$ cat config.mk
export PLATFORM = asap7
export DESIGN_NAME = axi4lite_reg_slave
export DESIGN_NICKNAME = d
export VERILOG_FILES = /design/src/rtl/axi4lite_pkg.sv /design/src/rtl/axi4lite_regfile.sv /design/src/rtl/axi4lite_reg_slave.sv
export SDC_FILE = /design/constraint.sdc
export NUM_CORES = 1
export LEC_CHECK = 0
export ABC_AREA = 1
export BUFFER_PORTS_ARGS = -buffer_cell BUFx2_ASAP7_75t_R
export CORE_UTILIZATION = 40
export CORNER = BC
export DETAILED_ROUTE_END_ITERATION = 16
export SYNTH_ARGS = -nofsm -noshare
export SYNTH_HDL_FRONTEND = slang
export SYNTH_SLANG_ARGS = --single-unit
$ cat constraint.sdc
# times in ps, capacitances in fF
create_clock -name Clk -period 590 [get_ports Clk]
set_input_delay 118 -clock Clk [delete_from_list [all_inputs] [get_ports Clk]]
set_output_delay 118 -clock Clk [all_outputs]
set_load 0.5 [all_outputs]
$ cat src/rtl/axi4lite_pkg.sv
// Shared AXI4-Lite response codes, channel FSM states and the register data width.
// Also holds the address-window decode helper used by both read and write paths.
package axi4lite_pkg;

   localparam int DATA_W = 32;
   localparam int STRB_W = DATA_W / 8;

   typedef enum logic [1:0] {
      OKAY   = 2'b00,
      EXOKAY = 2'b01,
      SLVERR = 2'b10,
      DECERR = 2'b11
   } resp_t;

   typedef enum logic {
      W_IDLE = 1'b0,
      W_RESP = 1'b1
   } wstate_t;

   typedef enum logic {
      R_IDLE = 1'b0,
      R_DATA = 1'b1
   } rstate_t;

   // Offset form avoids overflow when base + span wraps past 2^32.
   function automatic logic addr_hit(input logic [31:0] addr,
                                     input logic [31:0] base,
                                     input logic [31:0] span);
      return (addr >= base) && ((addr - base) < span);
   endfunction

endpackage

$ cat src/rtl/axi4lite_regfile.sv
// NREGS x 32 register storage: one byte-strobed write port, one asynchronous read port.
// Write takes effect on the edge where we=1; reads see the pre-write value during that cycle.
module axi4lite_regfile
   import axi4lite_pkg::*;
#(
   parameter int NREGS = 16,
   parameter int IW    = 4
)(
   input  logic              Clk,
   input  logic              Rst,
   input  logic              we,
   input  logic [IW-1:0]     widx,
   input  logic [DATA_W-1:0] wdata,
   input  logic [STRB_W-1:0] wstrb,
   input  logic [IW-1:0]     ridx,
   output logic [DATA_W-1:0] rdata
);

   logic [DATA_W-1:0] mem [NREGS];

   always_ff @(posedge Clk or negedge Rst) begin
      if (!Rst) begin
         for (int i = 0; i < NREGS; i++) mem[i] <= '0;
      end else if (we) begin
         for (int b = 0; b < STRB_W; b++) begin
            if (wstrb[b]) mem[widx][8*b +: 8] <= wdata[8*b +: 8];
         end
      end
   end

   assign rdata = (int'(ridx) < NREGS) ? mem[ridx] : '0;

endmodule

$ cat src/rtl/axi4lite_reg_slave.sv
// AXI4-Lite slave over a bank of NREGS 32-bit registers; B and R arrive 1 cycle after capture.
// All READYs are registered; B/R outputs hold until BREADY/RREADY, blocking new requests meanwhile.
module axi4lite_reg_slave
   import axi4lite_pkg::*;
#(
   parameter int          N     = 4,
   parameter int          NREGS = 16,
   parameter logic [31:0] BASE  = 32'h100
)(
   input  logic           Clk,
   input  logic           Rst,
   input  logic [31:0]    AWADDR,
   input  logic [2:0]     AWPROT,
   input  logic           AWVALID,
   output logic           AWREADY,
   input  logic [8*N-1:0] WDATA,
   input  logic [N-1:0]   WSTRB,
   input  logic           WVALID,
   output logic           WREADY,
   output logic [1:0]     BRESP,
   output logic           BVALID,
   input  logic           BREADY,
   input  logic [31:0]    ARADDR,
   input  logic [2:0]     ARPROT,
   input  logic           ARVALID,
   output logic           ARREADY,
   output logic [8*N-1:0] RDATA,
   output logic [1:0]     RRESP,
   output logic           RVALID,
   input  logic           RREADY
);

   localparam int          IW   = (NREGS > 1) ? $clog2(NREGS) : 1;
   localparam logic [31:0] SPAN = 32'(4 * NREGS);

   wstate_t        wstate;
   rstate_t        rstate;
   logic           aw_got, w_got;
   logic [31:0]    awaddr_q;
   logic [8*N-1:0] wdata_q;
   logic [N-1:0]   wstrb_q;

   logic           aw_hs, w_hs, ar_hs, commit, whit, rhit;
   logic [IW-1:0]  widx, ridx;
   logic [31:0]    rd_word;
   logic           unused_prot;

   assign unused_prot = ^{AWPROT, ARPROT};

   assign aw_hs  = AWVALID & AWREADY;
   assign w_hs   = WVALID & WREADY;
   assign ar_hs  = ARVALID & ARREADY;
   assign commit = (wstate == W_IDLE) & aw_got & w_got;

   assign whit = addr_hit(awaddr_q, BASE, SPAN);
   assign rhit = addr_hit(ARADDR, BASE, SPAN);
   assign widx = IW'((awaddr_q - BASE) >> 2);
   assign ridx = IW'((ARADDR - BASE) >> 2);

   axi4lite_regfile #(
      .NREGS (NREGS),
      .IW    (IW)
   ) u_regfile (
      .Clk   (Clk),
      .Rst   (Rst),
      .we    (commit & whit),
      .widx  (widx),
      .wdata (wdata_q),
      .wstrb (wstrb_q),
      .ridx  (ridx),
      .rdata (rd_word)
   );

   // AW and W are captured independently; the commit happens on the edge after both are held.
   always_ff @(posedge Clk or negedge Rst) begin
      if (!Rst) begin
         wstate   <= W_IDLE;
         aw_got   <= 1'b0;
         w_got    <= 1'b0;
         awaddr_q <= '0;
         wdata_q  <= '0;
         wstrb_q  <= '0;
         AWREADY  <= 1'b0;
         WREADY   <= 1'b0;
         BVALID   <= 1'b0;
         BRESP    <= OKAY;
      end else begin
         case (wstate)
            W_IDLE: begin
               if (commit) begin
                  wstate <= W_RESP;
                  aw_got <= 1'b0;
                  w_got  <= 1'b0;
                  BVALID <= 1'b1;
                  BRESP  <= whit ? OKAY : SLVERR;
               end else begin
                  if (aw_hs) begin
                     aw_got   <= 1'b1;
                     awaddr_q <= AWADDR;
                     AWREADY  <= 1'b0;
                  end else if (!aw_got) begin
                     AWREADY  <= 1'b1;
                  end
                  if (w_hs) begin
                     w_got   <= 1'b1;
                     wdata_q <= WDATA;
                     wstrb_q <= WSTRB;
                     WREADY  <= 1'b0;
                  end else if (!w_got) begin
                     WREADY  <= 1'b1;
                  end
               end
            end
            W_RESP: begin
               if (BREADY) begin
                  wstate  <= W_IDLE;
                  BVALID  <= 1'b0;
                  AWREADY <= 1'b1;
                  WREADY  <= 1'b1;
               end
            end
         endcase
      end
   end

   // Read data is sampled from the async port on the AR edge, so a same-edge commit is not seen.
   always_ff @(posedge Clk or negedge Rst) begin
      if (!Rst) begin
         rstate  <= R_IDLE;
         ARREADY <= 1'b0;
         RVALID  <= 1'b0;
         RDATA   <= '0;
         RRESP   <= OKAY;
      end else begin
         case (rstate)
            R_IDLE: begin
               if (ar_hs) begin
                  rstate  <= R_DATA;
                  ARREADY <= 1'b0;
                  RVALID  <= 1'b1;
                  RDATA   <= rhit ? rd_word : '0;
                  RRESP   <= rhit ? OKAY : SLVERR;
               end else begin
                  ARREADY <= 1'b1;
               end
            end
            R_DATA: begin
               if (RREADY) begin
                  rstate  <= R_IDLE;
                  RVALID  <= 1'b0;
                  ARREADY <= 1'b1;
               end
            end
         endcase
      end
   end

endmodule

==> results of run 1 <==
[state kept, by name, summed over array words and instances, names as in the netlist]
register       count
wstate             1
BVALID             1
WREADY             1
BRESP              1
wstrb_q            4
ARREADY            1
wdata_q           32
RDATA             32
awaddr_q          30
rstate             1
u_regfile.mem    512
RVALID             1
w_got              1
RRESP              1
AWREADY            1
aw_got             1
[critical path, cell delays in order]
cell and delay [ps]:
BUFx3 24, INVx3 66, BUFx3 59, AO21x1 24, AO21x1 17, NAND2x1 11
OAI21x1 9, OAI21x1 14, OAI22x1 14, AOI21x1 13
[kinds of logic after synthesis]
family          count (synthesis)
buf+inv                      1023
flops                         621
simple gates                 1273
xor+xnor                        2
compound gates               1333
other cells                     2
[power by group]
group,switching [µW],total [µW],internal (µW)
logic,1440,1880,437
clock network,593,1270,678
registers,139,1310,1170
[worst max-delay path by stage]
stage                                          endpoint  cells after the start              from  slack (ps)
final                              RDATA[4]$_DFFE_PN0P_                     10         ARADDR[2]         170
after global routing               RDATA[5]$_DFFE_PN0P_                     10         ARADDR[2]         176
after CTS                 u_regfile.mem[88]$_DFFE_PN0P_                     11  wstate$_DFF_PN0_         205
after detailed placement           RDATA[5]$_DFFE_PN0P_                     10         ARADDR[2]         143
after global placement             RDATA[4]$_DFFE_PN0P_                     10         ARADDR[2]         146
after floorplan                   RDATA[10]$_DFFE_PN0P_                      9        ARADDR[12]         314
[through the flow]
stage / power [µW] / setup WS, ps / cells / instance area [µm²]
2_1_floorplan: 2820 / 314 / 4875 / 622
6_report: 4460 / 170 / 5146 / 630
3_5_place_dp: 3210 / 143 / 5083 / 615
3_3_place_gp: 3200 / 146 / 5083 / 615
4_1_cts: 4470 / 205 / 5146 / 630
5_1_grt: 4590 / 176 / 5146 / 630
[cells in the mapped netlist]
cell type,n
INVx1,630
DFFASRHQNx1,621
OAI21x1,616
NAND2x1,571
NAND3x1,519
AO21x1,484
BUFx2,294
OA21x2,129
NOR2x1,89
AOI21x1,69
BUFx12f,52
AND3x1,43
BUFx5,32
OAI22x1,32
AND2x2,23
NOR2x2,8
NOR3x1,7
BUFx3,6
BUFx6f,6
NAND2x2,6
AND4x1,2
AOI22x1,2
BUFx4,2
OR2x2,2
OR4x1,2
AO31x2,1
BUFx4f,1
OR3x1,1
TIEHIx1,1
TIELOx1,1
XNOR2x2,1
XOR2x2,1
[layout make-up]
| type | count | share of cell area |
|---|---|---|
| multi-input combinational | 2608 | 0.464 |
| tap | 356 | 0.0165 |
| inverter | 630 | 0.0442 |
| clock buffer | 57 | 0.0227 |
| tie | 623 | 0.0433 |
| timing repair buffer | 245 | 0.0349 |
| clock inverter | 6 | 0.000810 |
| sequential | 621 | 0.374 |
[routing by layer]
layer / vias to the layer above / wire length [µm] / track usage / part of all wire
M1: 14100 / - / - / -
M2: 23800 / 5840 / 0.275 / 0.38
M3: 2528 / 7650 / 0.228 / 0.50
M4: 156 / 1670 / 0.0207 / 0.11
M5: 0 / 227 / 0.0121 / 0.015
M6: 0 / 0 / 0 / 0
M7: - / 0 / 0 / 0
==> run metrics, run 1 <==
area grow syn2layout=5.85%; XOR/XNOR share of the synthesized area=0.000539; worst slew pin tran=slightly below 300 ps; core box area=about 0.0015 mm²; hold_sp=ARREADY$_DFFE_PN0P_; Period minus WS final=roughly 420 ps; status=finished clean; RSZ-0062 raised after global routing=false; LEAKAGE=0.301 µW; Reg area=about 240 µm²; largest net degree at the start of global routing=between 100 and 150; Netlist Area Pre-Place=595 µm²; fraction of layout instances using a drive strength above 1=0.106; CTS resizes=0; Worst Hold Slack=38.4 ps; Area contributors post-synth=DFFASRHQNx1, NAND3x1, OAI21x1, NAND2x1, AO21x1; GPL Wtd Cong=around 0.56; most frequent cells in the layout=DFFASRHQNx1, TIEHIx1, OAI21x1; Setup Skew=7.57 ps; simple logic cell fraction of the synthesized area=0.253; Nets=roughly 4900; Post-CTS Setup Bufs=0; worst hold path type=reg -> reg; Iteration-0 DRC Markers=760; Rows=~140; Worst-path clk slew=between 10 and 15 ps; Tcrit/Tclk final=0.712; FF-to-FF Start=wstate$_DFF_PN0_; area share of fa/ha/maj cells after synthesis=0; Mapped Cells=roughly 4300; 1st-pass router iterations=4; WHS Endpoint=ARREADY$_DFFE_PN0P_; CTS H-tree lvls=2; main combinational cell family by area after synthesis=simple AND/OR/NAND/NOR gates; area share of the largest cell type after synthesis=0.396; R2R setup slack=193 ps; Worst VDD drop=3.24 mV; I/O pin count=around 150; DIE WIDTH=between 40 and 50 µm; die span in y=around 41 µm; Hold Path Stages=1; initial core utilization=0.403; IO Port Bufs=approximately 140; WL final=roughly 15000 µm; ANT nets after route=0; setup tns final=0 ps; HPWL Detailed=just under 9000 µm; max_cap viols=0; post-DR wirelength/cell=about 3 µm; YS warnings=1; first-pass GRT wire length=~22000 µm; Worst setup SP type=primary input; FILL cells=about 7600; leading area contributor after synthesis=DFFASRHQNx1; cts hold-fix bufs=0; Synth Register Bits=around 620; Max Slew Vio Count=0; clock sink count=about 620; area fraction in compound gates after synthesis=0.236; power density over the cells=just over 7000 mW/mm²; # setup viols final=0; Inserted Clock Buffers=36; Worst R2R End=u_regfile.mem[321]$_DFFE_PN0P_; Post-route DRC=0; Hold Fails Final Rpt=0; Clock Path Buffers=3; via count=40600; worst-skew pair later-pin latency=76 ps; Multi-input gate area=about 290 µm²; fmax=2380 MHz; CP arrival=approximately 480 ps; CTS tree=built; r2r worst-path depth=11; Critical Path RT=about 650 ps; Ant. Diodes=0; type of the worst setup path=in -> reg; CP Max Fanout=68; Avg Inst Size Synth=roughly 0.14 µm²; Util after Layout=0.427; CTS Root Cell=BUFx8; Die Area=0.00165 mm²; Distinct cells, synth=32; crit end category=flip-flop; GRT overflow=0; worst relative slew slack=0.0691; Seq/Total Area, Yosys=0.396; vias in the first global route=between 30000 and 40000; Avg Vias per Cell=about 8; aggregate global-route resource usage=0.110
Power figures use the tool's default switching activity.
==> run 2: changes to the inputs <==
==> constraint.sdc (replaced) <==
# times in ps, capacitances in fF
create_clock -name Clk -period 340 [get_ports Clk]
set_input_delay 68 -clock Clk [delete_from_list [all_inputs] [get_ports Clk]]
set_output_delay 68 -clock Clk [all_outputs]
set_load 0.5 [all_outputs]
==> run metrics, run 2 (synthesis results as in run 1) <==
status=finished clean; r2r worst-path depth=11; GRT overflow=0; FILL cells=between 7000 and 8000; CP Max Fanout=66; Util after Layout=0.438; HPWL Detailed=between 9000 and 10000 µm; setup tns final=0 ps; # setup viols final=0; crit end category=flip-flop; vias in the first global route=36400; Ant. Diodes=0; worst slew pin tran=roughly 220 ps; die span in y=approximately 41 µm; Iteration-0 DRC Markers=just under 900; Rows=about 140; largest net degree at the start of global routing=86; Hold Path Stages=3; GPL Wtd Cong=around 0.57; area grow syn2layout=8.75%; Avg Vias per Cell=approximately 7.8; Layout Cells excl Fill=between 5000 and 6000; Worst R2R End=u_regfile.mem[275]$_DFFE_PN0P_; dpl ws=~31 ps; I/O pin count=around 150; worst-skew pair later-pin latency=~76 ps; Largest regs=u_regfile.mem: 512 flops, RDATA: 32 flops, wdata_q: 32 flops; Worst-path clk slew=between 10 and 15 ps; setup ws final=between 6 and 7 ps; Worst setup SP type=flip-flop; worst hold path type=in -> reg; DIE WIDTH=40.6 µm; most frequent cells in the layout=DFFASRHQNx1, TIEHIx1, OAI21x1; post-DR wirelength/cell=between 2 and 3 µm; Clock Path Buffers=3; IO Port Bufs=~140; Gate power share=0.426; WHS Endpoint=RVALID$_DFFE_PN0P_; Die Area=about 0.0016 mm²; hold_sp=RREADY; Inserted Clock Buffers=36; Reg with most FFs=u_regfile.mem; Setup Skew=8.84 ps; clock sink count=621; P_sw=around 3800 µW; Worst VDD drop=between 8 and 9 mV; 1st-pass router iterations=6; wire length on M2=approximately 5800 µm; via count=41400; core box area=0.00148 mm²; type of the worst setup path=reg -> reg; RSZ-0062 raised after global routing=false; CTS tree=built; M4 wire length=between 1500 and 2000 µm; Critical Path RT=around 400 ps; WL final=between 15000 and 20000 µm; CTS Root Cell=BUFx8; max_cap viols=0; Nets=around 5000; M3 wire length=a little under 8000 µm; CP arrival=398 ps; Cells after DPL=5170; power density over the cells=12100 mW/mm²; fraction of layout instances using a drive strength above 1=0.135; Period minus WS final=334 ps; Int Power=roughly 4000 µW; Hold Fails Final Rpt=0; sequential power share=0.290; FF-to-FF Start=awaddr_q[15]$_DFFE_PN0P_; R2R setup slack=~6.3 ps; initial core utilization=0.403; Tcrit/Tclk final=0.981; fmax=around 3000 MHz; Largest register FFs=just over 500; first-pass GRT wire length=about 23000 µm; Reg area=around 240 µm²; Sw Ratio=0.487; ANT nets after route=0; worst relative slew slack=0.312; CTS H-tree lvls=2; aggregate global-route resource usage=0.111; Multi-input gate area=around 290 µm²; Post-route DRC=0; Max Slew Vio Count=0; LEAKAGE=0.320 µW; clock network fraction of design power=0.284
run 2: cell count changes in the layout (fill, tap and decap cells not counted), moves of 2 or more:
| cell | change |
|---|---|
| BUFx24 | +6 |
| INVx5 | -2 |
| BUFx6f | +31 |
| BUFx2 | +66 |
| BUFx3 | +53 |
| INVx3 | +3 |
| BUFx8 | +2 |
run 2: metal layers:
layer  share of wire  global-route usage  vias to the layer above
M7                 0                   0                        -
M6            0.0012             0.00105                        0
M5             0.015              0.0135                        4
M4              0.10              0.0208                      180
M3              0.50               0.234                     2457
M2              0.37               0.269                    24300
M1                 -                   -                    14400
run 2: how the worst max path moves through the flow:
stage | from | to
after detailed placement | awaddr_q[14]$_DFFE_PN0P_ | u_regfile.mem[307]$_DFFE_PN0P_
after global placement | awaddr_q[14]$_DFFE_PN0P_ | u_regfile.mem[309]$_DFFE_PN0P_
final | awaddr_q[15]$_DFFE_PN0P_ | u_regfile.mem[275]$_DFFE_PN0P_
after CTS | awaddr_q[14]$_DFFE_PN0P_ | u_regfile.mem[487]$_DFFE_PN0P_
after global routing | awaddr_q[15]$_DFFE_PN0P_ | u_regfile.mem[275]$_DFFE_PN0P_
after floorplan | awaddr_q[14]$_DFFE_PN0P_ | u_regfile.mem[100]$_DFFE_PN0P_
run 2: power groups by stage:
stage                     logic, µW  clock network (µW)  registers (µW)
after global placement         3290                   0            2310
after CTS                      3320                2220            2270
after global routing           3440                2300            2280
final                          3330                2210            2270
after floorplan                2650                   0            2240
after detailed placement       3300                   0            2310
run 2: stage by stage:
stage	hold WS, ps	cell area, µm²	power, µW
5_1_grt	4.49	647	8030
3_5_place_dp	39.5	627	5610
3_3_place_gp	38.1	627	5600
2_1_floorplan	37.0	622	4890
6_report	13.0	647	7810
4_1_cts	2.01	647	7810
run 2: timing repair:
item	4_1_cts	5_1_grt
resized for setup	0	1
hold endpoints to repair	77	0
setup buffers	0	3
setup endpoints to repair	0	19
hold buffers	71	0
run 2: critical path: stages (launching register included):
cell	delay, ps
DFFASRHQNx1	54
NAND2x1	26
NOR2x1	16
NAND2x1	13
NOR3x1	14
OAI21x1	15
NOR2x2	20
NAND2x2	23
NOR2x2	19
BUFx24	33
NAND3x1	31
NAND2x1	9
run 2: cell type report:
type	instances	area share
well taps	356	0.0160
clock buffers	53	0.0217
repair buffers	406	0.0602
tie cells	623	0.0421
clock inverters	9	0.00144
multi-input cells	2608	0.452
inverters	630	0.0430
flip-flops and latches	621	0.364
==> run 3: changes to the inputs <==
--- a/config.mk
+++ b/config.mk
@@ -9,7 +9,10 @@
 export BUFFER_PORTS_ARGS = -buffer_cell BUFx2_ASAP7_75t_R
 export CORE_UTILIZATION = 40
 export CORNER = BC
+export CTS_BUF_LIST = BUFx8_ASAP7_75t_R
 export DETAILED_ROUTE_END_ITERATION = 16
 export SYNTH_ARGS = -nofsm -noshare
 export SYNTH_HDL_FRONTEND = slang
+export SYNTH_HIERARCHICAL = 1
+export SYNTH_MINIMUM_KEEP_SIZE = 0
 export SYNTH_SLANG_ARGS = --single-unit
==> constraint.sdc (replaced) <==
# times in ps, capacitances in fF
create_clock -name Clk -period 340 [get_ports Clk]
set_input_delay 68 -clock Clk [delete_from_list [all_inputs] [get_ports Clk]]
set_output_delay 68 -clock Clk [all_outputs]
set_load 5 [all_outputs]
==> run metrics, run 3 <==
RSZ-0062 raised after global routing=false; FF-to-FF Start=awaddr_q[16]$_DFFE_PN0P_; Die Area=0.00148 mm²; Worst R2R End=u_regfile/mem[363]$_DFFE_PN0P_; Synth Register Bits=approximately 620; Critical Path, Cell by Cell=NAND2x1 > NOR2x1 > NAND2x1 > NOR2x1 > NAND3x1 > XOR2x2 > NOR2x1 > AND2x4 > NAND2x2 > INVx5 > BUFx6f > NAND2x2 > NAND2x1 > OAI21x1; # setup viols final=0; Avg Inst Size Synth=approximately 0.14 µm²; die span in y=about 38 µm; async set-reset flop share out of synthesis=1.00; Post-synth top cells=NAND2x1, DFFASRHQNx1, AO21x1; vias in the first global route=between 30000 and 40000; max_cap viols=0; Inserted Clock Buffers=approximately 80; Post-Layout Inst Area=around 590 µm²; HPWL Detailed=between 8000 and 9000 µm; M3 usage=0.214; worst slew pin tran=approximately 200 ps; Rows=around 130; Stages on worst setup path=14; initial core utilization=0.404; GRT busiest layer=M2; clock sink count=approximately 620; Critical Path End=u_regfile/mem[363]$_DFFE_PN0P_; Setup Skew=approximately 6.3 ps; core box area=about 0.0013 mm²; Nets=4614; CTS tree=built; most frequent cells in the layout=NAND2x1, DFFASRHQNx1, TIEHIx1; setup tns final=0 ps; Hold Fails Final Rpt=0; most frequent cell after synthesis=NAND2x1; 1st-pass router iterations=5; Period minus WS final=around 330 ps; Tcrit/Tclk final=0.963; type of the worst setup path=reg -> reg; Avg Vias per Cell=between 7 and 8; WL final=13400 µm; CP Max Fanout=22; fmax=3050 MHz; leading area contributor after synthesis=DFFASRHQNx1; I/O pin count=154; area share of fa/ha/maj cells after synthesis=0; Largest register FFs=between 500 and 600; wire length on M2=~5200 µm; aggregate global-route resource usage=0.107; area post-placement=roughly 570 µm²; slowest CP cell=DFFASRHQNx1; setup ws final=12.6 ps; worst relative slew slack=0.378; crit end category=flip-flop; dpl ws=slightly below 4 ps; M2 Track Usage GR=0.268; Iteration-0 DRC Markers=753; family with the most delay on the worst path=simple AND/OR/NAND/NOR gates; main combinational cell family by area after synthesis=simple AND/OR/NAND/NOR gates; fraction of layout instances using a drive strength above 1=0.178; Critical Path RT=around 400 ps; area grow syn2layout=11.2%; Distinct cells, synth=40; CP arrival=385 ps; ANT nets after route=0; Worst VDD drop=8.29 mV; Ant. Diodes=0; via count=approximately 38000; area fraction in compound gates after synthesis=0.232; area share of the largest cell type after synthesis=0.442; CTS Root Cell=BUFx8; r2r worst-path depth=14; Largest regs=u_regfile/mem: 512 flops, RDATA: 32 flops, wdata_q: 32 flops; worst-skew pair later-pin latency=between 70 and 80 ps; XOR/XNOR share of the synthesized area=0.00123; Area contributors post-synth=DFFASRHQNx1, NAND2x1, AOI21x1, AO21x1, OAI21x1; simple logic cell fraction of the synthesized area=0.248; largest net degree at the start of global routing=between 100 and 150; IO Port Bufs=around 140; M4 wire length=around 1300 µm; Reg with most FFs=u_regfile/mem; power density over the cells=between 10000 and 15000 mW/mm²; Mapped Cells=3754; Worst Path Buf+Inv=2; LEAKAGE=0.275 µW; Max Slew Vio Count=0; post-DR wirelength/cell=2.73 µm; Clock Path Buffers=3; critical path launch point=awaddr_q[16]$_DFFE_PN0P_; most common cell after layout, fill and taps aside=NAND2x1; Netlist Area Pre-Place=533 µm²; M3 wire length=around 6500 µm; Worst path max stage delay=approximately 44 ps; GRT overflow=0; Worst-path clk slew=between 10 and 15 ps; GPL Wtd Cong=between 0.5 and 0.6; Worst setup SP type=flip-flop; DIE WIDTH=38.5 µm; M4 Usage GRT=0.0281; Main synth FF type=DFFASRHQNx1; status=finished clean; R2R setup slack=between 10 and 15 ps; YS warnings=33; CTS H-tree lvls=3; Post-route DRC=0; worst hold path type=in -> reg; first-pass GRT wire length=about 20000 µm; Seq/Total Area, Yosys=0.442
==> run 3: cell types whose count changed in the layout (fill, tap and decap cells not counted), moves of 82 or more <==
cell / previous run / this run
AO21x1: 484 / 390
AOI21x1: 69 / 358
BUFx8: 12 / 102
INVx1: 614 / 246
NAND2x1: 571 / 799
NAND3x1: 514 / 7
NOR2x1: 88 / 262
OA21x2: 129 / 211
OAI21x1: 616 / 223
OR5x1: 0 / 191
==> run 3: how the worst min path moves through the flow <==
stage          cells past startpoint                start  slack, ps                      end
2_1_floorplan                      1  ARREADY$_DFFE_PN0P_         37      ARREADY$_DFFE_PN0P_
4_1_cts                            2            WDATA[31]        0.8  wdata_q[31]$_DFFE_PN0P_
5_1_grt                            2            WDATA[31]          2  wdata_q[31]$_DFFE_PN0P_
6_report                           2            WDATA[31]         10  wdata_q[31]$_DFFE_PN0P_
3_3_place_gp                       1  ARREADY$_DFFE_PN0P_         38      ARREADY$_DFFE_PN0P_
3_5_place_dp                       1  ARREADY$_DFFE_PN0P_         39      ARREADY$_DFFE_PN0P_
==> run 3: final cells by class <==
cell class                 instances  area (µm²)
tap                              336        9.80
inverter                         244        11.3
sequential                       621         235
multi-input combinational       2566         256
clock inverter                    36        1.92
clock buffer                     100        17.5
timing repair buffer             367        33.1
fill                            6712         726
tie                              623        27.3
==> run 3: report_power, final <==
| group | switching, µW | internal, µW |
|---|---|---|
| registers | 163 | 1890 |
| clock network | 1060 | 1350 |
| logic | 1900 | 642 |
| total | 3130 | 3880 |
==> run 3: cells by family (layout without fill, tap and decap cells) <==
group | Yosys count | after routing
AO/OA/AOI/OAI | 1184 | 1184
XOR/XNOR | 4 | 4
buffers and inverters | 564 | 747
flip-flops | 621 | 621
other | 3 | 623
AND/OR/NAND/NOR | 1378 | 1378
==> run 3: through the flow <==
stage | instances | utilization | power (µW) | hold slack, ps
floorplan | 4374 | - | 4140 | 37.0
global placement | 4682 | 0.430 | 4600 | 38.2
detailed placement | 4682 | 0.430 | 4600 | 38.8
CTS | 4884 | 0.448 | 7020 | 0.802
global route | 4893 | 0.449 | 7250 | 1.71
finish | 4893 | 0.449 | 7010 | 9.86
==> run 3: repair_timing <==
action	4_1_cts	5_1_grt
pin swaps	0	6
endpoints found under the hold margin	83	0
gates resized for setup	1	7
hold buffers	66	0
setup buffers	0	9
endpoints found under the setup margin	5	164
==> run 3: per-layer routing <==
metal	vias up	share of wire
M7	-	0
M6	0	0
M5	0	0.017
M4	200	0.10
M3	2215	0.49
M2	22100	0.39
M1	13400	-
